**src/rtl/sps_pkg.sv**
```systemverilog
// rtl/sps_pkg.sv - shared serial framing definitions for transmit and receive sides
package sps_pkg;

  typedef enum logic [1:0] {
    ST_IDLE  = 2'd0,
    ST_START = 2'd1,
    ST_DATA  = 2'd2,
    ST_STOP  = 2'd3
  } sps_state_e;

  localparam logic START_BIT         = 1'b0;
  localparam logic STOP_BIT          = 1'b1;
  localparam int   DEFAULT_DATA_BITS = 8;
  localparam int   FRAME_BITS        = DEFAULT_DATA_BITS + 2;

  // Frame length for a non-default payload width: start + payload + stop.
  function automatic int frame_bits(input int data_bits);
    return data_bits + 2;
  endfunction

endpackage

```
**src/rtl/sps_bit_timer.sv**
```systemverilog
// rtl/sps_bit_timer.sv - per-bit tick counter flagging the last cycle of each bit
module sps_bit_timer #(
  parameter int CLKS_PER_BIT = 1
) (
  input  logic clk,
  input  logic rst,
  input  logic clear,
  output logic bitEnd
);

  localparam int            TW   = $clog2(CLKS_PER_BIT) + 1;
  localparam logic [TW-1:0] LAST = TW'(CLKS_PER_BIT - 1);

  logic [TW-1:0] tick_q;
  logic [TW-1:0] tick_d;

  // Wrap on every bit boundary; a clear restarts timing at the first cycle of a new bit.
  always_comb begin
    bitEnd = (tick_q == LAST);
    tick_d = tick_q + TW'(1);
    if (clear || bitEnd) begin
      tick_d = '0;
    end
  end

  // Tick register.
  always_ff @(posedge clk or negedge rst) begin
    if (!rst) begin
      tick_q <= '0;
    end else begin
      tick_q <= tick_d;
    end
  end

endmodule

```
**src/rtl/ps_frame_tx.sv**
```systemverilog
// rtl/ps_frame_tx.sv - parallel-to-serial framing transmitter, start/data LSB-first/stop
module ps_frame_tx
  import sps_pkg::*;
#(
  parameter int DATA_BITS    = 8,
  parameter int CLKS_PER_BIT = 1
) (
  input  logic                 clk,
  input  logic                 rst,
  input  logic [DATA_BITS-1:0] parallelIn,
  input  logic                 inValid,
  output logic                 inReady,
  output logic                 serialOut,
  output logic                 busy,
  output logic                 frameDone
);

  localparam int            CW       = (DATA_BITS > 1) ? $clog2(DATA_BITS) : 1;
  localparam logic [CW-1:0] LAST_BIT = CW'(DATA_BITS - 1);

  sps_state_e           state_q;
  sps_state_e           state_d;
  logic [DATA_BITS-1:0] shreg_q;
  logic [DATA_BITS-1:0] shreg_d;
  logic [CW-1:0]        bit_cnt_q;
  logic [CW-1:0]        bit_cnt_d;
  logic                 serial_q;
  logic                 serial_d;
  logic                 bit_end;
  logic                 accept;
  logic                 last_stop;

  // The accepting edge restarts bit timing so START gets a full bit period.
  sps_bit_timer #(
    .CLKS_PER_BIT(CLKS_PER_BIT)
  ) u_bit_timer (
    .clk    (clk),
    .rst    (rst),
    .clear  (accept),
    .bitEnd (bit_end)
  );

  // State register.
  always_ff @(posedge clk or negedge rst) begin
    if (!rst) begin
      state_q <= ST_IDLE;
    end else begin
      state_q <= state_d;
    end
  end

  // Next-state logic; an accept in the final stop cycle chains straight into START.
  always_comb begin
    state_d = state_q;
    unique case (state_q)
      ST_IDLE:  if (accept) state_d = ST_START;
      ST_START: if (bit_end) state_d = ST_DATA;
      ST_DATA:  if (bit_end && (bit_cnt_q == LAST_BIT)) state_d = ST_STOP;
      ST_STOP:  if (bit_end) state_d = accept ? ST_START : ST_IDLE;
      default:  state_d = ST_IDLE;
    endcase
  end

  // Outputs decoded from registered state only; the line value is precomputed for the next cycle.
  always_comb begin
    last_stop = (state_q == ST_STOP) && bit_end;
    inReady   = rst && ((state_q == ST_IDLE) || last_stop);
    accept    = inValid && inReady;
    busy      = (state_q != ST_IDLE);
    frameDone = last_stop;
    unique case (state_d)
      ST_START: serial_d = START_BIT;
      ST_DATA:  serial_d = shreg_d[0];
      default:  serial_d = STOP_BIT;
    endcase
  end

  // Shift register and bit counter: load on accept, advance at each data-bit boundary.
  always_comb begin
    shreg_d   = shreg_q;
    bit_cnt_d = bit_cnt_q;
    if (accept) begin
      shreg_d   = parallelIn;
      bit_cnt_d = '0;
    end else if ((state_q == ST_DATA) && bit_end) begin
      shreg_d   = shreg_q >> 1;
      bit_cnt_d = (bit_cnt_q == LAST_BIT) ? '0 : bit_cnt_q + CW'(1);
    end
  end

  // Datapath and line registers; reset drives the line idle-high immediately.
  always_ff @(posedge clk or negedge rst) begin
    if (!rst) begin
      shreg_q   <= '0;
      bit_cnt_q <= '0;
      serial_q  <= STOP_BIT;
    end else begin
      shreg_q   <= shreg_d;
      bit_cnt_q <= bit_cnt_d;
      serial_q  <= serial_d;
    end
  end

  assign serialOut = serial_q;

endmodule

```
**config.mk**
```make
export PLATFORM = ihp-sg13g2
export DESIGN_NAME = ps_frame_tx
export DESIGN_NICKNAME = d
export VERILOG_FILES = /design/src/rtl/sps_pkg.sv /design/src/rtl/sps_bit_timer.sv /design/src/rtl/ps_frame_tx.sv
export SDC_FILE = /design/constraint.sdc
export NUM_CORES = 1
export LEC_CHECK = 0
export BUFFER_PORTS_ARGS = -buffer_cell sg13g2_buf_4
export CAP_MARGIN = 40
export CORE_MARGIN = 24
export CORE_UTILIZATION = 33
export CTS_BUF_LIST = sg13g2_buf_2 sg13g2_buf_4 sg13g2_buf_8
export CTS_CLUSTER_DIAMETER = 200
export DETAILED_ROUTE_END_ITERATION = 10
export GPL_ROUTABILITY_DRIVEN = 1
export SETUP_SLACK_MARGIN = 0.05
export SLEW_MARGIN = 5
export SYNTH_ARGS = -nofsm -noshare
export SYNTH_HDL_FRONTEND = slang
export SYNTH_SLANG_ARGS = --single-unit
```
**constraint.sdc**
```tcl
create_clock -name clk -period 2.4 [get_ports clk]
set_input_delay 0 -clock clk [delete_from_list [all_inputs] [get_ports clk]]
set_output_delay 0 -clock clk [all_outputs]
set_load 0.005 [all_outputs]
```
**ihp-sg13g2_excerpts/config.mk**
```make
# From ihp-sg13g2/config.mk (excerpt)
# A value set with ?= is a default, which the design's own settings replace.
export DONT_USE_CELLS += \
sg13g2_lgcp_1 \
sg13g2_sighold \
sg13g2_slgcp_1 \
sg13g2_dfrbp_2
export CORE_MARGIN ?= 17.5
export PLACE_DENSITY ?= 0.65
export MIN_ROUTING_LAYER    ?= Metal2
export MAX_ROUTING_LAYER    ?= Metal5
```
**ihp-sg13g2_excerpts/tech.lef**
```lef
# From ihp-sg13g2/lef/sg13g2_tech.lef (excerpt)
LAYER Metal2
  TYPE ROUTING ;
  DIRECTION VERTICAL ;
  PITCH 0.48 ;
  WIDTH 0.20 ;
END Metal2
LAYER Metal3
  TYPE ROUTING ;
  DIRECTION HORIZONTAL ;
  PITCH 0.42 ;
  WIDTH 0.20 ;
END Metal3
LAYER Metal4
  TYPE ROUTING ;
  DIRECTION VERTICAL ;
  PITCH 0.48 ;
  WIDTH 0.20 ;
END Metal4
LAYER Metal5
  TYPE ROUTING ;
  DIRECTION HORIZONTAL ;
  PITCH 0.42 ;
  WIDTH 0.20 ;
END Metal5
# From ihp-sg13g2/lef/sg13g2_stdcell.lef (excerpt)
SITE CoreSite
  CLASS CORE ;
  SIZE 0.48 BY 3.78 ;
END CoreSite
```
**ihp-sg13g2_excerpts/setRC.tcl**
```tcl
# From ihp-sg13g2/setRC.tcl (excerpt)
# kohm/um and pF/um, for estimates until the routed wires are extracted.
set_layer_rc -layer Metal2 -resistance 2.53519E-03 -capacitance 1.69121E-04
set_layer_rc -layer Metal3 -resistance 1.54329E-03 -capacitance 1.82832E-04
set_layer_rc -layer Metal4 -resistance 6.31424E-04 -capacitance 1.66454E-04
set_layer_rc -layer Metal5 -resistance 6.84051E-04 -capacitance 8.57431E-05
set_wire_rc -signal -resistance 2.07259E-03 -capacitance 1.73072E-04
set_wire_rc -clock -resistance 2.48603E-03 -capacitance 1.44812E-04
```
**ihp-sg13g2_excerpts/cells.lib**
```liberty
/* Excerpt of the cell library that the flow read, with its values unchanged. It holds, for a
   selection of cell families, the type with the most instances after synthesis of the first run. It
   also covers part of the worst setup path after synthesis of the first run. Some of that path's
   arcs have their delay table, in full. Further tables are examples, with their first few index
   points only. Other cells, attributes and tables are omitted. */
/* ihp-sg13g2/lib/sg13g2_stdcell_typ_1p20V_25C.lib */
library (sg13g2_stdcell_typ_1p20V_25C) {
  delay_model : table_lookup;
  capacitive_load_unit (1,pf);
  leakage_power_unit : "1pW";
  time_unit : "1ns";
  voltage_unit : "1V";
  nom_temperature : 25;
  nom_voltage : 1.2;
  operating_conditions (sg13g2_stdcell_typ_1p20V_25C) {
    process : 1;
    temperature : 25;
    voltage : 1.2;
  }
  lu_table_template (TIMING_DELAY_7x7ds1) {
    variable_1 : input_net_transition;
    variable_2 : total_output_net_capacitance;
  }
  power_lut_template (passive_POWER_7x1ds1) {
    variable_1 : input_transition_time;
  }
  cell (sg13g2_and3_1) {
    area : 12.7008;
    pin (X) {
      direction : "output";
      function : "(A*B*C)";
      max_capacitance : 0.3;
      timing () {
        related_pin : "C";
        timing_sense : positive_unate;
        timing_type : combinational;
        cell_rise (TIMING_DELAY_7x7ds1) {
          index_1 ("0.0186, 0.0966, 0.174, 0.3294, 0.6408, 1.263, 2.5074");
          index_2 ("0.001, 0.0234, 0.039, 0.0648, 0.108, 0.18, 0.3");
          values ( \
            "0.102966, 0.178324, 0.22243, 0.294124, 0.413739, 0.612853, 0.944214", \
            "0.132, 0.208011, 0.252019, 0.323793, 0.443281, 0.642261, 0.973695", \
            "0.152779, 0.230248, 0.274508, 0.346346, 0.466001, 0.665074, 0.997022", \
            "0.18448, 0.264937, 0.309197, 0.381143, 0.500783, 0.699853, 1.03113", \
            "0.230182, 0.31692, 0.361601, 0.433694, 0.553215, 0.752401, 1.08406", \
            "0.288852, 0.39, 0.4359, 0.508476, 0.62829, 0.827051, 1.15799", \
            "0.366046, 0.489932, 0.541633, 0.617824, 0.73948, 0.938305, 1.27002" \
          );
        }
      }
    }
    pin (A) {
      direction : "input";
      capacitance : 0.00253572;
    }
    pin (B) {
      direction : "input";
      capacitance : 0.00251441;
    }
    pin (C) {
      direction : "input";
      capacitance : 0.00252248;
    }
  }
  cell (sg13g2_buf_4) {
    area : 14.5152;
    pin (X) {
      direction : "output";
      function : "A";
      max_capacitance : 1.2;
      timing () {
        related_pin : "A";
        timing_sense : positive_unate;
        timing_type : combinational;
        cell_rise (TIMING_DELAY_7x7ds1) {
          index_1 ("0.0186, 0.0966, 0.174, 0.3294, 0.6408, 1.263, 2.5074");
          index_2 ("0.001, 0.0936, 0.156, 0.2592, 0.432, 0.72, 1.2");
          values ( \
            "0.0708627, 0.146472, 0.190494, 0.262318, 0.382614, 0.582578, 0.915767", \
            "0.112562, 0.189354, 0.233147, 0.305124, 0.425221, 0.625319, 0.958699", \
            "0.142069, 0.221334, 0.264958, 0.336668, 0.456993, 0.657009, 0.989728", \
            "0.186016, 0.270647, 0.313167, 0.384914, 0.504516, 0.704125, 1.03711", \
            "0.250398, 0.343617, 0.387176, 0.458528, 0.576566, 0.774763, 1.10751", \
            "0.343592, 0.452729, 0.497676, 0.567669, 0.685707, 0.882699, 1.21466", \
            "0.476174, 0.609273, 0.659483, 0.731131, 0.84833, 1.04444, 1.3752" \
          );
        }
      }
    }
    pin (A) {
      direction : "input";
      capacitance : 0.00370215;
    }
  }
  cell (sg13g2_dfrbpq_1) {
    area : 48.9888;
    cell_leakage_power : 510.516;
    pin (Q) {
      direction : "output";
      function : "IQ";
      max_capacitance : 0.3;
    }
    pin (CLK) {
      direction : "input";
      capacitance : 0.00276968;
      internal_power () {
        rise_power (passive_POWER_7x1ds1) {
          index_1 ("0.0186, 0.0966");
          values ( \
            "0.0110468, 0.0106605" \
          );
        }
      }
    }
    pin (D) {
      direction : "input";
      capacitance : 0.00141962;
    }
    pin (RESET_B) {
      direction : "input";
      capacitance : 0.00508666;
    }
    ff (IQ,IQN) {
      clear : "RESET_B'";
      clocked_on : "CLK";
      next_state : "D";
    }
  }
  cell (sg13g2_inv_1) {
    area : 5.4432;
    cell_leakage_power : 63.0032;
    pin (Y) {
      direction : "output";
      function : "!(A)";
      max_capacitance : 0.3;
    }
    pin (A) {
      direction : "input";
      capacitance : 0.00286745;
    }
  }
  cell (sg13g2_nand2_1) {
    area : 7.2576;
    cell_leakage_power : 81.2456;
    pin (Y) {
      direction : "output";
      function : "!(A*B)";
      max_capacitance : 0.3;
    }
    pin (A) {
      direction : "input";
      capacitance : 0.00288593;
    }
    pin (B) {
      direction : "input";
      capacitance : 0.00297812;
    }
  }
  cell (sg13g2_nor2b_2) {
    area : 12.7008;
    pin (Y) {
      direction : "output";
      function : "!(A+!B_N)";
      max_capacitance : 0.6;
      timing () {
        related_pin : "B_N";
        timing_sense : positive_unate;
        timing_type : combinational;
        cell_rise (TIMING_DELAY_7x7ds1) {
          index_1 ("0.0186, 0.0966, 0.174, 0.3294, 0.6408, 1.263, 2.5074");
          index_2 ("0.001, 0.0468, 0.078, 0.1296, 0.216, 0.36, 0.6");
          values ( \
            "0.0785573, 0.213982, 0.30378, 0.452294, 0.700361, 1.11411, 1.80351", \
            "0.116584, 0.252127, 0.34221, 0.490906, 0.739416, 1.15316, 1.84362", \
            "0.14183, 0.278166, 0.368214, 0.51686, 0.765546, 1.17908, 1.86885", \
            "0.178896, 0.316831, 0.406917, 0.555457, 0.803968, 1.21797, 1.90772", \
            "0.230183, 0.372619, 0.462722, 0.611102, 0.859727, 1.27363, 1.96328", \
            "0.299348, 0.451771, 0.541562, 0.690273, 0.938432, 1.35275, 2.04218", \
            "0.39223, 0.563752, 0.653312, 0.801278, 1.05065, 1.46385, 2.15312" \
          );
        }
      }
    }
    pin (A) {
      direction : "input";
      capacitance : 0.00567165;
    }
    pin (B_N) {
      direction : "input";
      capacitance : 0.00268047;
    }
  }
  cell (sg13g2_o21ai_1) {
    area : 9.072;
    cell_leakage_power : 126.64;
    pin (Y) {
      direction : "output";
      function : "!((A1+A2)*B1)";
      max_capacitance : 0.3;
    }
    pin (A1) {
      direction : "input";
      capacitance : 0.00337155;
    }
    pin (A2) {
      direction : "input";
      capacitance : 0.0033406;
    }
    pin (B1) {
      direction : "input";
      capacitance : 0.00320963;
    }
  }
}
```
## Word-level counts from Yosys, hierarchy flattened

Cells that the tools add are included.

- Reduce and logical (&&, ||, !) cells: 10
- Muxes and demuxes: 13
- Equality and inequality tests: 6
- $add $sub $neg: 2
- Bitwise gates (word level): 1

Operator list:

| cell | count |
|---|---|
| $mux 8 | 2 |
| $mux 3 | 3 |
| $mux 2 | 4 |
| $pmux 2 s4 | 1 |
| $eq 2x2->1 const B | 3 |
| $logic_and 1x1->1 | 5 |
| $eq 2x1->1 const B | 2 |
| $reduce_bool 2->1 | 2 |
| $add 3x1->3 const B | 1 |
| $eq 3x3->1 const B | 1 |
| $logic_not 2->1 | 1 |
| $logic_or 1x1->1 | 2 |
| $mux 1 | 2 |
| $pmux 1 s2 | 1 |
| $add 1x1->1 const B | 1 |
| $not 1->1 | 1 |

- Bits of input ports: 11
- Flip-flop bits (word level): 15
- Logic and storage cells: 38

## Longest topological paths before layout

Gate-level depths: netlist of the first run.

- Depth in word-level cells: 10
- Gate-level depth with buffers: 6
- Mapped depth without buffers: 4

## Cells and area by module

From an unflattened synthesis of the first run, not the netlist that was laid out.

- Cell total of the unflattened synthesis: 78
- Area, all modules: 1275.3 um^2

By module, submodules not included:

| module | cells each | seq. area each (um^2) | area each (um^2) | times used |
|---|---|---|---|---|
| ps_frame_tx | 76 | 685.8 | 1260.8 | 1 |
| sps_bit_timer | 2 | 0.0 | 14.5 | 1 |

## Worst setup path after synthesis of the first run

OpenSTA, ideal clock, no wires.

- Path type: flip-flop to flip-flop
- Start: register state_q[1]
- End: register shreg_q[7]
- Stages on the path, launching flop included: 6
- Buffers on the path: 1
- Path slack: 1.531 ns
- Library setup time: 0.122 ns
- Arrival: 0.747 ns
- Path through: dfrbpq_1 -> nand2b_1 -> nor2b_2 -> and3_1 -> buf_4 -> mux2_1

- Word-level cells in the longest chain between the ends: 6

Ends and longest elaborated chain:

| element | RTL line | text |
|---|---|---|
| start, declared | ps_frame_tx.sv:21 | `sps_state_e state_q;` |
| start signal, assigned | ps_frame_tx.sv:48 | `state_q <= state_d;` |
| $eq 2x2->1 | ps_frame_tx.sv:66 | `last_stop = (state_q == ST_STOP) && bit_end;` |
| $logic_and 1x1->1 | ps_frame_tx.sv:66 |  |
| $logic_or 1x1->1 | ps_frame_tx.sv:67 | `inReady = rst && ((state_q == ST_IDLE) \|\| last_stop);` |
| $logic_and 1x1->1 | ps_frame_tx.sv:67 |  |
| $logic_and 1x1->1 | ps_frame_tx.sv:68 | `accept = inValid && inReady;` |
| $mux 8 / $reduce_bool 2->1 (equally long branches) | n/a |  |
| end signal, assigned | ps_frame_tx.sv:98 | `shreg_q <= shreg_d;` |
| end, declared | ps_frame_tx.sv:23 | `logic [DATA_BITS-1:0] shreg_q;` |

Parallel ways exist; a longest one is shown, timed or not.
A chain may end at the register's enable or synchronous reset.

## Final worst setup path of the first run

- Start: register state_q[1]
- End: register shreg_q[3]

The elaborated chain is that of the path after synthesis.

## Use of the excerpt's cells after synthesis of the first run

Cells by type:

| library cell | count | area (um^2) |
|---|---|---|
| inv_1 | 15 | 81.6 |
| dfrbpq_1 | 14 | 685.8 |
| o21ai_1 | 13 | 117.9 |
| nand2_1 | 8 | 58.1 |
| and3_1 | 2 | 25.4 |
| nor2b_2 | 2 | 25.4 |
| buf_4 | 1 | 14.5 |
| other types (16) | 31 | 335.4 |
| total | 86 | 1344.2 |

## Cell delays on the worst setup path before layout of the first run

OpenSTA, ideal clock, no wires.

- Path type: flip-flop to flip-flop
- Launch clock arrival: 0.0000 ns

Arcs:

| library cell | pins | transitions | input transition (ns) | fanout | load (pF) | cell delay (ns) |
|---|---|---|---|---|---|---|
| dfrbpq_1 | CLK->Q | rise->rise | 0.0000 | 4 | 0.0102 | 0.1742 |
| nand2b_1 | A_N->Y | rise->rise | 0.0527 | 2 | 0.0062 | 0.0821 |
| nor2b_2 | B_N->Y | rise->rise | 0.0488 | 3 | 0.0081 | 0.1142 |
| and3_1 | C->X | rise->rise | 0.0594 | 1 | 0.0039 | 0.1278 |
| buf_4 | A->X | rise->rise | 0.0357 | 7 | 0.0242 | 0.0990 |
| mux2_1 | S->X | rise->fall | 0.0418 | 1 | 0.0014 | 0.1498 |

- Arrival: 0.7472 ns
- Data required time: 2.2783 ns
- Path slack: 1.5311 ns

==> impl_metrics.xml, run 1 <==
<?xml version="1.0" encoding="UTF-8"?>
<metrics>
  <group name="clock_tree">
    <metric name="clk-insertion-delay-late" unit="ns">0.18</metric>
    <metric name="buffer_depth_of_the_longest_clock_path" unit="">2</metric>
    <metric name="clkSinkCount" unit="">14</metric>
    <metric name="post_cts.resized_instances" unit="">0</metric>
    <metric name="path_clk_slew" unit="ns">0.09</metric>
    <metric name="cts_buffers" unit="">3</metric>
    <metric name="root_buffer" unit="">sg13g2_buf_2</metric>
    <metric name="cts_tree" unit="">done</metric>
    <metric name="number_of_buffers_added_for_setup_after_cts" unit="">0</metric>
    <metric name="cts.htree.levels" unit="">1</metric>
  </group>
  <group name="synthesis">
    <metric name="post_synth_inst_count" unit="">86</metric>
    <metric name="synth.ff_latch_count" unit="">14</metric>
    <metric name="syn-num-nets" unit="">97</metric>
    <metric name="synth.yosys.seq_area_share" unit="%">51.0</metric>
    <metric name="avgSynthCellArea" unit="sq um">15.6</metric>
    <metric name="yosys_warnings" unit="">1</metric>
    <metric name="syn-cell-area" unit="sq mm">0.00134</metric>
    <metric name="synthDistinctLibCells" unit="">23</metric>
  </group>
  <group name="worst_hold_path">
    <metric name="timing.hold.worst.class" unit="">primary input to asynchronous set/reset pin</metric>
  </group>
  <group name="grt">
    <metric name="grt-ovfl-total" unit="">0</metric>
    <metric name="globalRouteTotalUtil" unit="%">2.89</metric>
    <metric name="grt_max_degree" unit="">9</metric>
    <metric name="antenna_found_initial" unit="">0</metric>
    <metric name="grt_pass1_wl" unit="microns">3950</metric>
    <metric name="grt_pass1_vias" unit="">652</metric>
  </group>
  <group name="worst_setup_path">
    <metric name="critical_path_peak_fanout" unit="">7</metric>
    <metric name="timing.setup.critical_path_class" unit="">flop to flop</metric>
    <metric name="cp-start-kind" unit="">flop</metric>
    <metric name="kind_of_end_point_of_the_critical_path" unit="">flop</metric>
    <metric name="cp.required" unit="ns">2.45</metric>
    <metric name="worstPathArrival" unit="ns">1.11</metric>
  </group>
  <group name="route">
    <metric name="detail_route.drc_violations" unit="">0</metric>
    <metric name="routed-wl-metal4" unit="microns">23</metric>
    <metric name="drt-pass1-iter-count" unit="">3</metric>
    <metric name="vias_per_cell" unit="">5.86</metric>
    <metric name="1st_iter_drt_viols" unit="">43</metric>
    <metric name="num_vias" unit="">609</metric>
    <metric name="routed_wire_length_per_instance" unit="microns">22.8</metric>
    <metric name="detail_route.wirelength.metal2" unit="microns">1150</metric>
    <metric name="route.final.wire_length" unit="microns">2370</metric>
    <metric name="ant_nets" unit="">0</metric>
    <metric name="metal3_wirelength" unit="microns">1200</metric>
  </group>
  <group name="sta">
    <metric name="final.period_utilization" unit="%">44.1</metric>
    <metric name="skew" unit="ns">0.00797</metric>
    <metric name="tightest_slew" unit="ns">0.283</metric>
    <metric name="setup_repair_after_global_routing_missed_its_margin" unit="">false</metric>
    <metric name="final_hold_viol_count" unit="">0</metric>
    <metric name="fmax" unit="MHz">946</metric>
    <metric name="worst_slew_margin_rel" unit="%">88.7</metric>
    <metric name="fin_crit" unit="ns">1.06</metric>
    <metric name="fanout_violations" unit="">0</metric>
    <metric name="finalMaxSlewViolations" unit="">0</metric>
    <metric name="final-setup-viol-count" unit="">0</metric>
    <metric name="setup_total_negative_slack" unit="ns">0</metric>
  </group>
  <group name="outcome">
    <metric name="outcome" unit="">finished, final reports clean</metric>
  </group>
  <group name="cells_and_area">
    <metric name="area_growth_syn_to_layout" unit="%">18.4</metric>
    <metric name="num-nets-final" unit="">117</metric>
    <metric name="share_of_final_layout_standard_cells_stronger_than_drive_strength_1" unit="%">18.3</metric>
    <metric name="number_of_diodes" unit="">0</metric>
    <metric name="final_cell_count_no_fill" unit="">104</metric>
    <metric name="post-route-util" unit="%">41.5</metric>
  </group>
  <group name="die">
    <metric name="die_h" unit="microns">112</metric>
    <metric name="chipWidth" unit="microns">112</metric>
    <metric name="tap-cell-count" unit="">0</metric>
    <metric name="area_of_the_core_region" unit="sq mm">0.00383</metric>
    <metric name="placement_rows" unit="">16</metric>
    <metric name="ioPinCount" unit="">15</metric>
    <metric name="floorplan.initialDensity" unit="%">35.1</metric>
    <metric name="fp.dieArea" unit="sq mm">0.0125</metric>
  </group>
  <group name="power_and_ir_drop">
    <metric name="p_leak" unit="nW">148</metric>
    <metric name="powerDensity" unit="mW/mm^2">505</metric>
    <metric name="vdd_drop_max" unit="uV">3300</metric>
    <metric name="finalPower" unit="mW">0.804</metric>
  </group>
  <group name="place">
    <metric name="globalplace.congestion" unit="">0.503</metric>
    <metric name="buffers_added_on_ports" unit="">14</metric>
    <metric name="half_perimeter_wire_length_of_the_detailed_placement_result" unit="microns">1910</metric>
    <metric name="dp_cells" unit="">99</metric>
  </group>
  <group name="flow_run">
    <metric name="max-cap-violations" unit="">0</metric>
  </group>
</metrics>
## synthesized netlist by cell type
library cell / instances / share of area, %
sg13g2_xor2_1: 2 / 2.2
sg13g2_nand2b_1: 2 / 1.3
sg13g2_and3_1: 2 / 1.9
sg13g2_or2_1: 1 / 0.67
sg13g2_nand3b_1: 1 / 0.94
sg13g2_a21oi_1: 2 / 1.3
sg13g2_nand2_1: 8 / 4.3
sg13g2_nor2b_1: 1 / 0.67
sg13g2_nand3_1: 2 / 1.3
sg13g2_nor2b_2: 2 / 1.9
sg13g2_dfrbpq_1: 14 / 51
sg13g2_a21o_1: 1 / 0.94
sg13g2_buf_1: 2 / 1.1
sg13g2_buf_2: 1 / 0.67
sg13g2_mux2_1: 3 / 4.0
sg13g2_o21ai_1: 13 / 8.8
sg13g2_a22oi_1: 6 / 4.8
sg13g2_nand4_1: 1 / 0.81
sg13g2_nor2_1: 3 / 1.6
sg13g2_inv_1: 15 / 6.1
sg13g2_buf_4: 1 / 1.1
sg13g2_and2_1: 2 / 1.3
sg13g2_xnor2_1: 1 / 1.1
## stage by stage
step / setup WS (ns) / hold WS, ns / instance area, sq um
2_1_floorplan: 1.53 / 0.0583 / 1340
3_3_place_gp: 1.41 / 0.197 / 1530
3_5_place_dp: 1.38 / 0.201 / 1530
4_1_cts: 1.36 / 0.00811 / 1560
5_1_grt: 1.21 / 0.00362 / 1590
6_report: 1.34 / 0.0133 / 1590
## final cells by class
cell class	instances	area (sq um)
timing repair buffer	19	258
inverter	15	81.6
fill	243	2240
sequential	14	686
clock buffer	3	27.2
multi-input combinational	53	539
## final timing paths
kind	cells after the start	slack, ns	startpoint	endpoint
setup reg to reg	5	1.34	state_q[1]	shreg_q[3]
max in group asynchronous	3	1.91	rst	bit_cnt_q[1]
hold reg to reg	2	0.32	shreg_q[4]	shreg_q[4]
setup / recovery	5	1.34	state_q[1]	shreg_q[3]
min in group clk	3	0.02	parallelIn[4]	shreg_q[4]
hold / removal	1	0.01	rst	shreg_q[6]
## where the power goes
| part | switching (mW) | internal, mW |
|---|---|---|
| registers | 0.0429 | 0.450 |
| logic | 0.111 | 0.126 |
| clock network | 0.0488 | 0.0253 |
| total | 0.203 | 0.601 |
## cell families (layout without fill, tap and decap cells)
group,after synthesis,in the layout,synth area share [%]
xor+xnor,3,3,3.24
compound gates,22,22,15.9
flops,14,14,51.0
simple gates,25,25,16.9
mux,3,3,4.05
buf+inv,19,37,8.91
## repair_timing
action | in CTS | in global routing
hold buffers | 0 | 2
hold endpoints to repair | 0 | 2
setup endpoints to repair | 0 | 0
## worst max-delay path: stages, from the launching register on
cell             delay [ns]
sg13g2_dfrbpq_1        0.24
sg13g2_buf_1           0.14
sg13g2_nand3b_1        0.25
sg13g2_o21ai_1         0.15
sg13g2_a22oi_1         0.09
sg13g2_o21ai_1         0.06
## flip-flops by register name (all words and copies together) (netlist names)
| signal | cells |
|---|---|
| state_q | 2 |
| shreg_q | 8 |
| serialOut | 1 |
| bit_cnt_q | 3 |
## layout by cell type, fill, tap and decap left out
master,Yosys,layout
sg13g2_a21o_1,1,1
sg13g2_a21oi_1,2,2
sg13g2_a22oi_1,6,6
sg13g2_and2_1,2,2
sg13g2_and3_1,2,2
sg13g2_buf_1,2,3
sg13g2_buf_2,1,3
sg13g2_buf_4,1,14
sg13g2_dfrbpq_1,14,14
sg13g2_dlygate4sd3_1,0,2
sg13g2_inv_1,15,15
sg13g2_mux2_1,3,3
sg13g2_nand2_1,8,8
sg13g2_nand2b_1,2,2
sg13g2_nand3_1,2,2
sg13g2_nand3b_1,1,1
sg13g2_nand4_1,1,1
sg13g2_nor2_1,3,3
sg13g2_nor2b_1,1,1
sg13g2_nor2b_2,2,2
sg13g2_o21ai_1,13,13
sg13g2_or2_1,1,1
sg13g2_xnor2_1,1,1
sg13g2_xor2_1,2,2
## routing by layer
metal | vias up | part of all wire (%) | global-route usage [%]
Metal2 | 278 | 49 | 6.48
Metal3 | 4 | 50 | 5.22
Metal4 | 0 | 0.97 | 0
Metal5 | - | 0 | 0
Metal1 | 327 | - | -
Power figures use the tool's default switching activity.
==> run 2: changes to the inputs <==
==> constraint.sdc (replaced) <==
create_clock -name clk -period 0.9 [get_ports clk]
set_input_delay 0 -clock clk [delete_from_list [all_inputs] [get_ports clk]]
set_output_delay 0 -clock clk [all_outputs]
set_load 0.005 [all_outputs]
==> run 2 against run 1 <==
Compared with the run above: die area stayed put; combinational power grew to 3.3 times the previous value; clock power grew to 2.6 times the previous value; worst hold slack better by 0.011 ns; critical endpoint is now shreg_q[0]; cell area is 9.5% higher; routed wire length is 6.3% higher; sequential share of layout area is 3.5 points lower; critical path depth is 1 lower; largest cell class unchanged; clock skew is 0.0026 ns lower.
==> impl_metrics.xml, run 2 (same netlist as run 1, synthesis figures left out) <==
<?xml version="1.0" encoding="UTF-8"?>
<metrics>
  <group name="grt">
    <metric name="grt_max_degree" unit="">9</metric>
    <metric name="grt_pass1_vias" unit="">640</metric>
    <metric name="grt_pass1_wl" unit="microns">3980</metric>
    <metric name="grt-ovfl-total" unit="">0</metric>
    <metric name="antenna_found_initial" unit="">0</metric>
    <metric name="globalRouteTotalUtil" unit="%">2.89</metric>
  </group>
  <group name="route">
    <metric name="detail_route.drc_violations" unit="">0</metric>
    <metric name="route.final.wire_length" unit="microns">2520</metric>
    <metric name="num_vias" unit="">678</metric>
    <metric name="ant_nets" unit="">0</metric>
    <metric name="detail_route.wirelength.metal2" unit="microns">1240</metric>
    <metric name="vias_per_cell" unit="">5.56</metric>
    <metric name="metal3_wirelength" unit="microns">1200</metric>
    <metric name="1st_iter_drt_viols" unit="">38</metric>
    <metric name="drt-pass1-iter-count" unit="">4</metric>
    <metric name="routed_wire_length_per_instance" unit="microns">20.7</metric>
    <metric name="routed-wl-metal4" unit="microns">91</metric>
  </group>
  <group name="place">
    <metric name="half_perimeter_wire_length_of_the_detailed_placement_result" unit="microns">1890</metric>
    <metric name="buffers_added_on_ports" unit="">14</metric>
    <metric name="globalplace.congestion" unit="">0.510</metric>
    <metric name="placedInstanceArea" unit="sq mm">0.00160</metric>
  </group>
  <group name="power_and_ir_drop">
    <metric name="p_leak" unit="nW">139</metric>
    <metric name="p_sw" unit="mW">0.571</metric>
    <metric name="power.share.clock" unit="%">8.3</metric>
    <metric name="finalPower" unit="mW">2.28</metric>
    <metric name="pwr-share-comb" unit="%">34.5</metric>
    <metric name="pwr-share-seq" unit="%">57.1</metric>
    <metric name="power.switching_fraction" unit="%">25.0</metric>
    <metric name="vdd_drop_max" unit="uV">12000</metric>
    <metric name="intPower" unit="mW">1.71</metric>
    <metric name="powerDensity" unit="mW/mm^2">1310</metric>
  </group>
  <group name="sta">
    <metric name="fmax" unit="MHz">1150</metric>
    <metric name="final_hold_viol_count" unit="">0</metric>
    <metric name="fanout_violations" unit="">0</metric>
    <metric name="final.period_utilization" unit="%">96.4</metric>
    <metric name="worst_slew_margin_rel" unit="%">91.9</metric>
    <metric name="fin_crit" unit="ns">0.868</metric>
    <metric name="finalMaxSlewViolations" unit="">0</metric>
    <metric name="setup_repair_after_global_routing_missed_its_margin" unit="">true</metric>
    <metric name="skew" unit="ns">0.00541</metric>
    <metric name="tightest_slew" unit="ns">0.202</metric>
    <metric name="final-setup-viol-count" unit="">0</metric>
  </group>
  <group name="die">
    <metric name="fp.dieArea" unit="sq mm">0.0125</metric>
    <metric name="chipWidth" unit="microns">112</metric>
    <metric name="die_h" unit="microns">112</metric>
    <metric name="ioPinCount" unit="">15</metric>
    <metric name="area_of_the_core_region" unit="sq mm">0.00383</metric>
    <metric name="tap-cell-count" unit="">0</metric>
    <metric name="floorplan.initialDensity" unit="%">35.1</metric>
    <metric name="placement_rows" unit="">16</metric>
  </group>
  <group name="worst_hold_path">
    <metric name="timing.hold.worst.class" unit="">primary input to asynchronous set/reset pin</metric>
  </group>
  <group name="clock_tree">
    <metric name="path_clk_slew" unit="ns">0.08</metric>
    <metric name="cts.htree.levels" unit="">1</metric>
    <metric name="cts_buffers" unit="">3</metric>
    <metric name="root_buffer" unit="">sg13g2_buf_2</metric>
    <metric name="clk-insertion-delay-late" unit="ns">0.18</metric>
    <metric name="buffer_depth_of_the_longest_clock_path" unit="">2</metric>
    <metric name="cts_tree" unit="">done</metric>
    <metric name="clkSinkCount" unit="">14</metric>
  </group>
  <group name="cells_and_area">
    <metric name="share_of_final_layout_standard_cells_stronger_than_drive_strength_1" unit="%">25.4</metric>
    <metric name="layout.cell_area.non_filler" unit="sq mm">0.00174</metric>
    <metric name="largest_register_ff_count" unit="">8</metric>
    <metric name="area_growth_syn_to_layout" unit="%">29.6</metric>
    <metric name="num-nets-final" unit="">135</metric>
    <metric name="reg_top3" unit="">shreg_q x8, bit_cnt_q x3, state_q x2</metric>
    <metric name="max_flop_register" unit="">shreg_q</metric>
    <metric name="number_of_diodes" unit="">0</metric>
    <metric name="post-route-util" unit="%">45.5</metric>
    <metric name="layout.cells.most_common_list" unit="">15 x sg13g2_inv_1, 14 x sg13g2_buf_4, 14 x sg13g2_buf_1</metric>
    <metric name="mostFrequentLayoutCell" unit="">sg13g2_inv_1</metric>
    <metric name="n_fill_cell" unit="">242</metric>
  </group>
  <group name="worst_setup_path">
    <metric name="setup.reg_to_reg.worst_slack" unit="ns">0.03</metric>
    <metric name="kind_of_end_point_of_the_critical_path" unit="">flop</metric>
    <metric name="critPathBufInv" unit="">0</metric>
    <metric name="setup.worst_path.end" unit="">shreg_q[0]</metric>
    <metric name="critical_path.max_stage_delay" unit="ns">0.21</metric>
    <metric name="cp.required" unit="ns">0.97</metric>
    <metric name="cp-start-kind" unit="">flop</metric>
    <metric name="worst_setup_path_startpoint" unit="">state_q[1]</metric>
    <metric name="crit_chain" unit="">nand2b_1, nor2b_2, and3_2, mux2_1</metric>
    <metric name="worstPathArrival" unit="ns">0.93</metric>
    <metric name="worstReg2RegEnd" unit="">shreg_q[0]</metric>
    <metric name="critPathSlowestCell" unit="">sg13g2_dfrbpq_2</metric>
    <metric name="timing.critical_path.depth" unit="">4</metric>
    <metric name="worst_path_dominant_cell_family" unit="">simple AND/OR/NAND/NOR gates</metric>
    <metric name="rr_startpoint" unit="">state_q[1]</metric>
    <metric name="timing.setup.critical_path_class" unit="">flop to flop</metric>
    <metric name="critical_path_peak_fanout" unit="">6</metric>
    <metric name="worst_r2r_path_cells" unit="">4</metric>
  </group>
  <group name="outcome">
    <metric name="outcome" unit="">finished, final reports clean</metric>
  </group>
  <group name="flow_run">
    <metric name="max-cap-violations" unit="">0</metric>
  </group>
</metrics>
-- run 2: what timing repair did --
| item | CTS | global route |
|---|---|---|
| hold endpoints to repair | 0 | 2 |
| endpoints found under the setup margin | 11 | 14 |
| setup buffers | 6 | 4 |
| hold buffers | 0 | 2 |
| pin swaps | 5 | 8 |
| gates cloned | 0 | 0 |
| resized for setup | 3 | 7 |
-- run 2: stage by stage --
step / hold WS (ns) / instances / worst slack (ns) / TNS, ns
floorplan: 0.0583 / 86 / 0.0494 / 0
global placement: 0.196 / 108 / 0.0247 / 0
detailed placement: 0.197 / 108 / 0.0210 / 0
CTS: 0.00592 / 117 / 0.0349 / 0
global route: 0.00648 / 122 / -0.0253 / -0.145
finish: 0.0248 / 122 / 0.0323 / 0
-- run 2: per-layer routing --
| metal | GRT usage (%) | part of all wire [%] |
|---|---|---|
| Metal5 | 0 | 0 |
| Metal4 | 0 | 3.6 |
| Metal3 | 4.78 | 47 |
| Metal2 | 7.06 | 49 |
-- run 2: layout make-up --
type	instances	area [sq um]	area share (%)
repair buffers	37	401	23.0
inverters	15	81.6	4.69
flip-flops and latches	14	689	39.6
clock buffers	3	27.2	1.56
multi-input cells	53	543	31.1
-- run 2: worst reg2reg max path, delay by kind of cell (launching register included) --
family | cells | stage delay (ns)
flops | 1 | 0.21
mux | 1 | 0.17
simple gates | 3 | 0.38
-- run 2: worst min path at each step --
stage	slack, ns	cells after the start	startpoint	endpoint
detailed placement	0.20	2	parallelIn[0]	shreg_q[0]
floorplan	0.06	1	rst	inReady
global placement	0.20	1	rst	state_q[0]
finish	0.02	1	rst	state_q[0]
global route	0.006	1	rst	state_q[0]
CTS	0.006	2	parallelIn[0]	shreg_q[0]
-- run 2: power by group through the flow --
stage	clock, mW	sequential [mW]	combinational, mW
5_1_grt	0.222	1.32	0.891
2_1_floorplan	0	1.29	0.469
3_3_place_gp	0	1.31	0.696
6_report	0.190	1.30	0.788
3_5_place_dp	0	1.32	0.703
4_1_cts	0.195	1.30	0.749
==> run 3: changes to the inputs <==
--- a/config.mk
+++ b/config.mk
@@ -13,6 +13,7 @@
 export CTS_CLUSTER_DIAMETER = 200
 export DETAILED_ROUTE_END_ITERATION = 10
 export GPL_ROUTABILITY_DRIVEN = 1
+export REMOVE_ABC_BUFFERS = 1
 export SETUP_SLACK_MARGIN = 0.05
 export SLEW_MARGIN = 5
 export SYNTH_ARGS = -nofsm -noshare
==> constraint.sdc (replaced) <==
create_clock -name clk -period 0.8 [get_ports clk]
set_input_delay 0 -clock clk [delete_from_list [all_inputs] [get_ports clk]]
set_output_delay 0 -clock clk [all_outputs]
set_load 0.005 [all_outputs]
==> run 3 against run 2 <==
Compared with the run above: the run now ends with negative setup slack unresolved; count of clock-buffer cells in the layout did not move; setup slack got worse by 0.090 ns; non-clock buffer count fell by 1; sequential cell count did not move; core utilization rose by 0.47 points; worst hold slack improved by 0.0088 ns; first-iteration DRC count fell by 16%; die area did not move; clock power rose by 14%; power rose by 15%; largest power group unchanged; highest routed layer unchanged.
==> impl_metrics.xml, run 3 (same netlist as run 1, synthesis figures left out) <==
<?xml version="1.0" encoding="UTF-8"?>
<metrics>
  <group name="outcome">
    <metric name="outcome" unit="">finished, violations left</metric>
    <metric name="violated_checks" unit="">negative setup slack</metric>
  </group>
  <group name="place">
    <metric name="dp_cells" unit="">113</metric>
    <metric name="half_perimeter_wire_length_of_the_detailed_placement_result" unit="microns">1970</metric>
    <metric name="buffers_added_on_ports" unit="">14</metric>
    <metric name="placement.setup.worst_slack" unit="ns">-0.0643</metric>
    <metric name="globalplace.congestion" unit="">0.502</metric>
  </group>
  <group name="sta">
    <metric name="final-setup-viol-count" unit="">12</metric>
    <metric name="hold-worst-slack" unit="ns">0.0335</metric>
    <metric name="fmax" unit="MHz">1170</metric>
    <metric name="skew" unit="ns">0.00247</metric>
    <metric name="final.period_utilization" unit="%">107</metric>
    <metric name="min_setup_slack_post_route" unit="ns">-0.0574</metric>
    <metric name="final_hold_viol_count" unit="">0</metric>
    <metric name="setup_repair_after_global_routing_missed_its_margin" unit="">true</metric>
    <metric name="fanout_violations" unit="">0</metric>
    <metric name="tightest_slew" unit="ns">0.219</metric>
    <metric name="finalMaxSlewViolations" unit="">0</metric>
    <metric name="fin_crit" unit="ns">0.857</metric>
    <metric name="worst_slew_margin_rel" unit="%">91.2</metric>
  </group>
  <group name="cells_and_area">
    <metric name="num-nets-final" unit="">134</metric>
    <metric name="final_cell_count_no_fill" unit="">121</metric>
    <metric name="area_growth_syn_to_layout" unit="%">30.9</metric>
    <metric name="largest_register_ff_count" unit="">8</metric>
    <metric name="share_of_final_layout_standard_cells_stronger_than_drive_strength_1" unit="%">27.3</metric>
    <metric name="post-route-util" unit="%">45.9</metric>
    <metric name="layout.cells.most_common_list" unit="">15 x sg13g2_inv_1, 15 x sg13g2_buf_4, 13 x sg13g2_o21ai_1</metric>
    <metric name="reg_top3" unit="">shreg_q x8, bit_cnt_q x3, state_q x2</metric>
    <metric name="max_flop_register" unit="">shreg_q</metric>
    <metric name="number_of_diodes" unit="">0</metric>
  </group>
  <group name="route">
    <metric name="num_vias" unit="">642</metric>
    <metric name="detail_route.drc_violations" unit="">0</metric>
    <metric name="drt-pass1-iter-count" unit="">4</metric>
    <metric name="ant_nets" unit="">0</metric>
    <metric name="route.final.wire_length" unit="microns">2620</metric>
    <metric name="vias_per_cell" unit="">5.31</metric>
    <metric name="1st_iter_drt_viols" unit="">32</metric>
    <metric name="routed_wire_length_per_instance" unit="microns">21.7</metric>
  </group>
  <group name="clock_tree">
    <metric name="cts_buffers" unit="">3</metric>
    <metric name="path_clk_slew" unit="ns">0.08</metric>
    <metric name="cts.htree.levels" unit="">1</metric>
    <metric name="clkSinkCount" unit="">14</metric>
    <metric name="clk-insertion-delay-late" unit="ns">0.18</metric>
    <metric name="buffer_depth_of_the_longest_clock_path" unit="">2</metric>
    <metric name="root_buffer" unit="">sg13g2_buf_2</metric>
    <metric name="cts_tree" unit="">done</metric>
  </group>
  <group name="power_and_ir_drop">
    <metric name="finalPower" unit="mW">2.64</metric>
    <metric name="p_leak" unit="nW">141</metric>
    <metric name="powerDensity" unit="mW/mm^2">1500</metric>
    <metric name="vdd_drop_max" unit="uV">14900</metric>
  </group>
  <group name="die">
    <metric name="die_h" unit="microns">112</metric>
    <metric name="area_of_the_core_region" unit="sq mm">0.00383</metric>
    <metric name="floorplan.initialDensity" unit="%">35.1</metric>
    <metric name="chipWidth" unit="microns">112</metric>
    <metric name="placement_rows" unit="">16</metric>
    <metric name="tap-cell-count" unit="">0</metric>
    <metric name="fp.dieArea" unit="sq mm">0.0125</metric>
    <metric name="ioPinCount" unit="">15</metric>
  </group>
  <group name="grt">
    <metric name="grt_max_degree" unit="">9</metric>
    <metric name="grt_pass1_wl" unit="microns">4100</metric>
    <metric name="grt_pass1_vias" unit="">671</metric>
    <metric name="globalRouteTotalUtil" unit="%">3.05</metric>
    <metric name="grt-ovfl-total" unit="">0</metric>
    <metric name="antenna_found_initial" unit="">0</metric>
  </group>
  <group name="worst_setup_path">
    <metric name="critical_path_peak_fanout" unit="">6</metric>
    <metric name="cp-start-kind" unit="">flop</metric>
    <metric name="timing.setup.critical_path_class" unit="">flop to flop</metric>
    <metric name="worstPathArrival" unit="ns">0.91</metric>
    <metric name="cp.required" unit="ns">0.85</metric>
    <metric name="kind_of_end_point_of_the_critical_path" unit="">flop</metric>
  </group>
  <group name="worst_hold_path">
    <metric name="timing.hold.worst.class" unit="">primary input to flop</metric>
  </group>
  <group name="flow_run">
    <metric name="max-cap-violations" unit="">0</metric>
  </group>
</metrics>
-- run 3: cell types whose count changed in the layout (fill, tap and decap cells not counted) --
cell,delta
sg13g2_buf_4,+1
sg13g2_buf_8,+1
sg13g2_buf_2,-1
sg13g2_buf_1,-2
sg13g2_nand2_2,+1
sg13g2_nand2_1,-1
-- run 3: final timing paths --
| check | cells after the start | slack, ns | from | end |
|---|---|---|---|---|
| setup / recovery | 5 | -0.06 | state_q[1] | shreg_q[3] |
| hold / removal | 3 | 0.03 | parallelIn[5] | shreg_q[5] |
| setup reg to reg | 5 | -0.06 | state_q[1] | shreg_q[3] |
| hold reg to reg | 2 | 0.31 | shreg_q[6] | shreg_q[6] |
| max in group asynchronous | 2 | 0.51 | rst | shreg_q[7] |
| min in group asynchronous | 2 | 0.12 | rst | shreg_q[3] |
-- run 3: layout make-up --
cell class              count  area [sq um]
flip-flops and latches     14           689
clock buffers               3          27.2
inverters                  15          81.6
multi-input cells          53           546
repair buffers             36           415
fillers                   228          2070
-- run 3: per-layer routing --
layer | up-vias | wire, microns | global-route usage [%]
Metal5 | - | 0 | 0
Metal4 | 0 | 21 | 0
Metal3 | 10 | 1160 | 5.04
Metal2 | 268 | 1440 | 7.44
Metal1 | 364 | - | -
-- run 3: critical path: stages, from the launching register on --
cell and delay, ns:
sg13g2_dfrbpq_2 0.21, sg13g2_buf_2 0.09, sg13g2_and2_1 0.10, sg13g2_and3_2 0.19
sg13g2_a22oi_1 0.10, sg13g2_o21ai_1 0.06
-- run 3: timing repair --
action                                 4_1_cts  5_1_grt
gates cloned                                 0        0
pin swaps                                   10        0
setup buffers                                4        0
endpoints found under the hold margin        2        0
hold buffers                                 2        0
setup endpoints to repair                   15       17
resized for setup                            6        4
-- run 3: power breakdown --
| group | internal [mW] | total, mW | switching, mW |
|---|---|---|---|
| logic | 0.535 | 0.958 | 0.422 |
| clock network | 0.0758 | 0.217 | 0.141 |
| registers | 1.36 | 1.46 | 0.104 |
| total | 1.97 | 2.64 | 0.668 |
-- run 3: per-stage QoR --
stage	TNS, ns	area (sq um)
2_1_floorplan	-0.841	1310
3_3_place_gp	-0.345	1660
3_5_place_dp	-0.532	1660
4_1_cts	-0.489	1750
5_1_grt	-1.21	1760
6_report	-0.421	1760
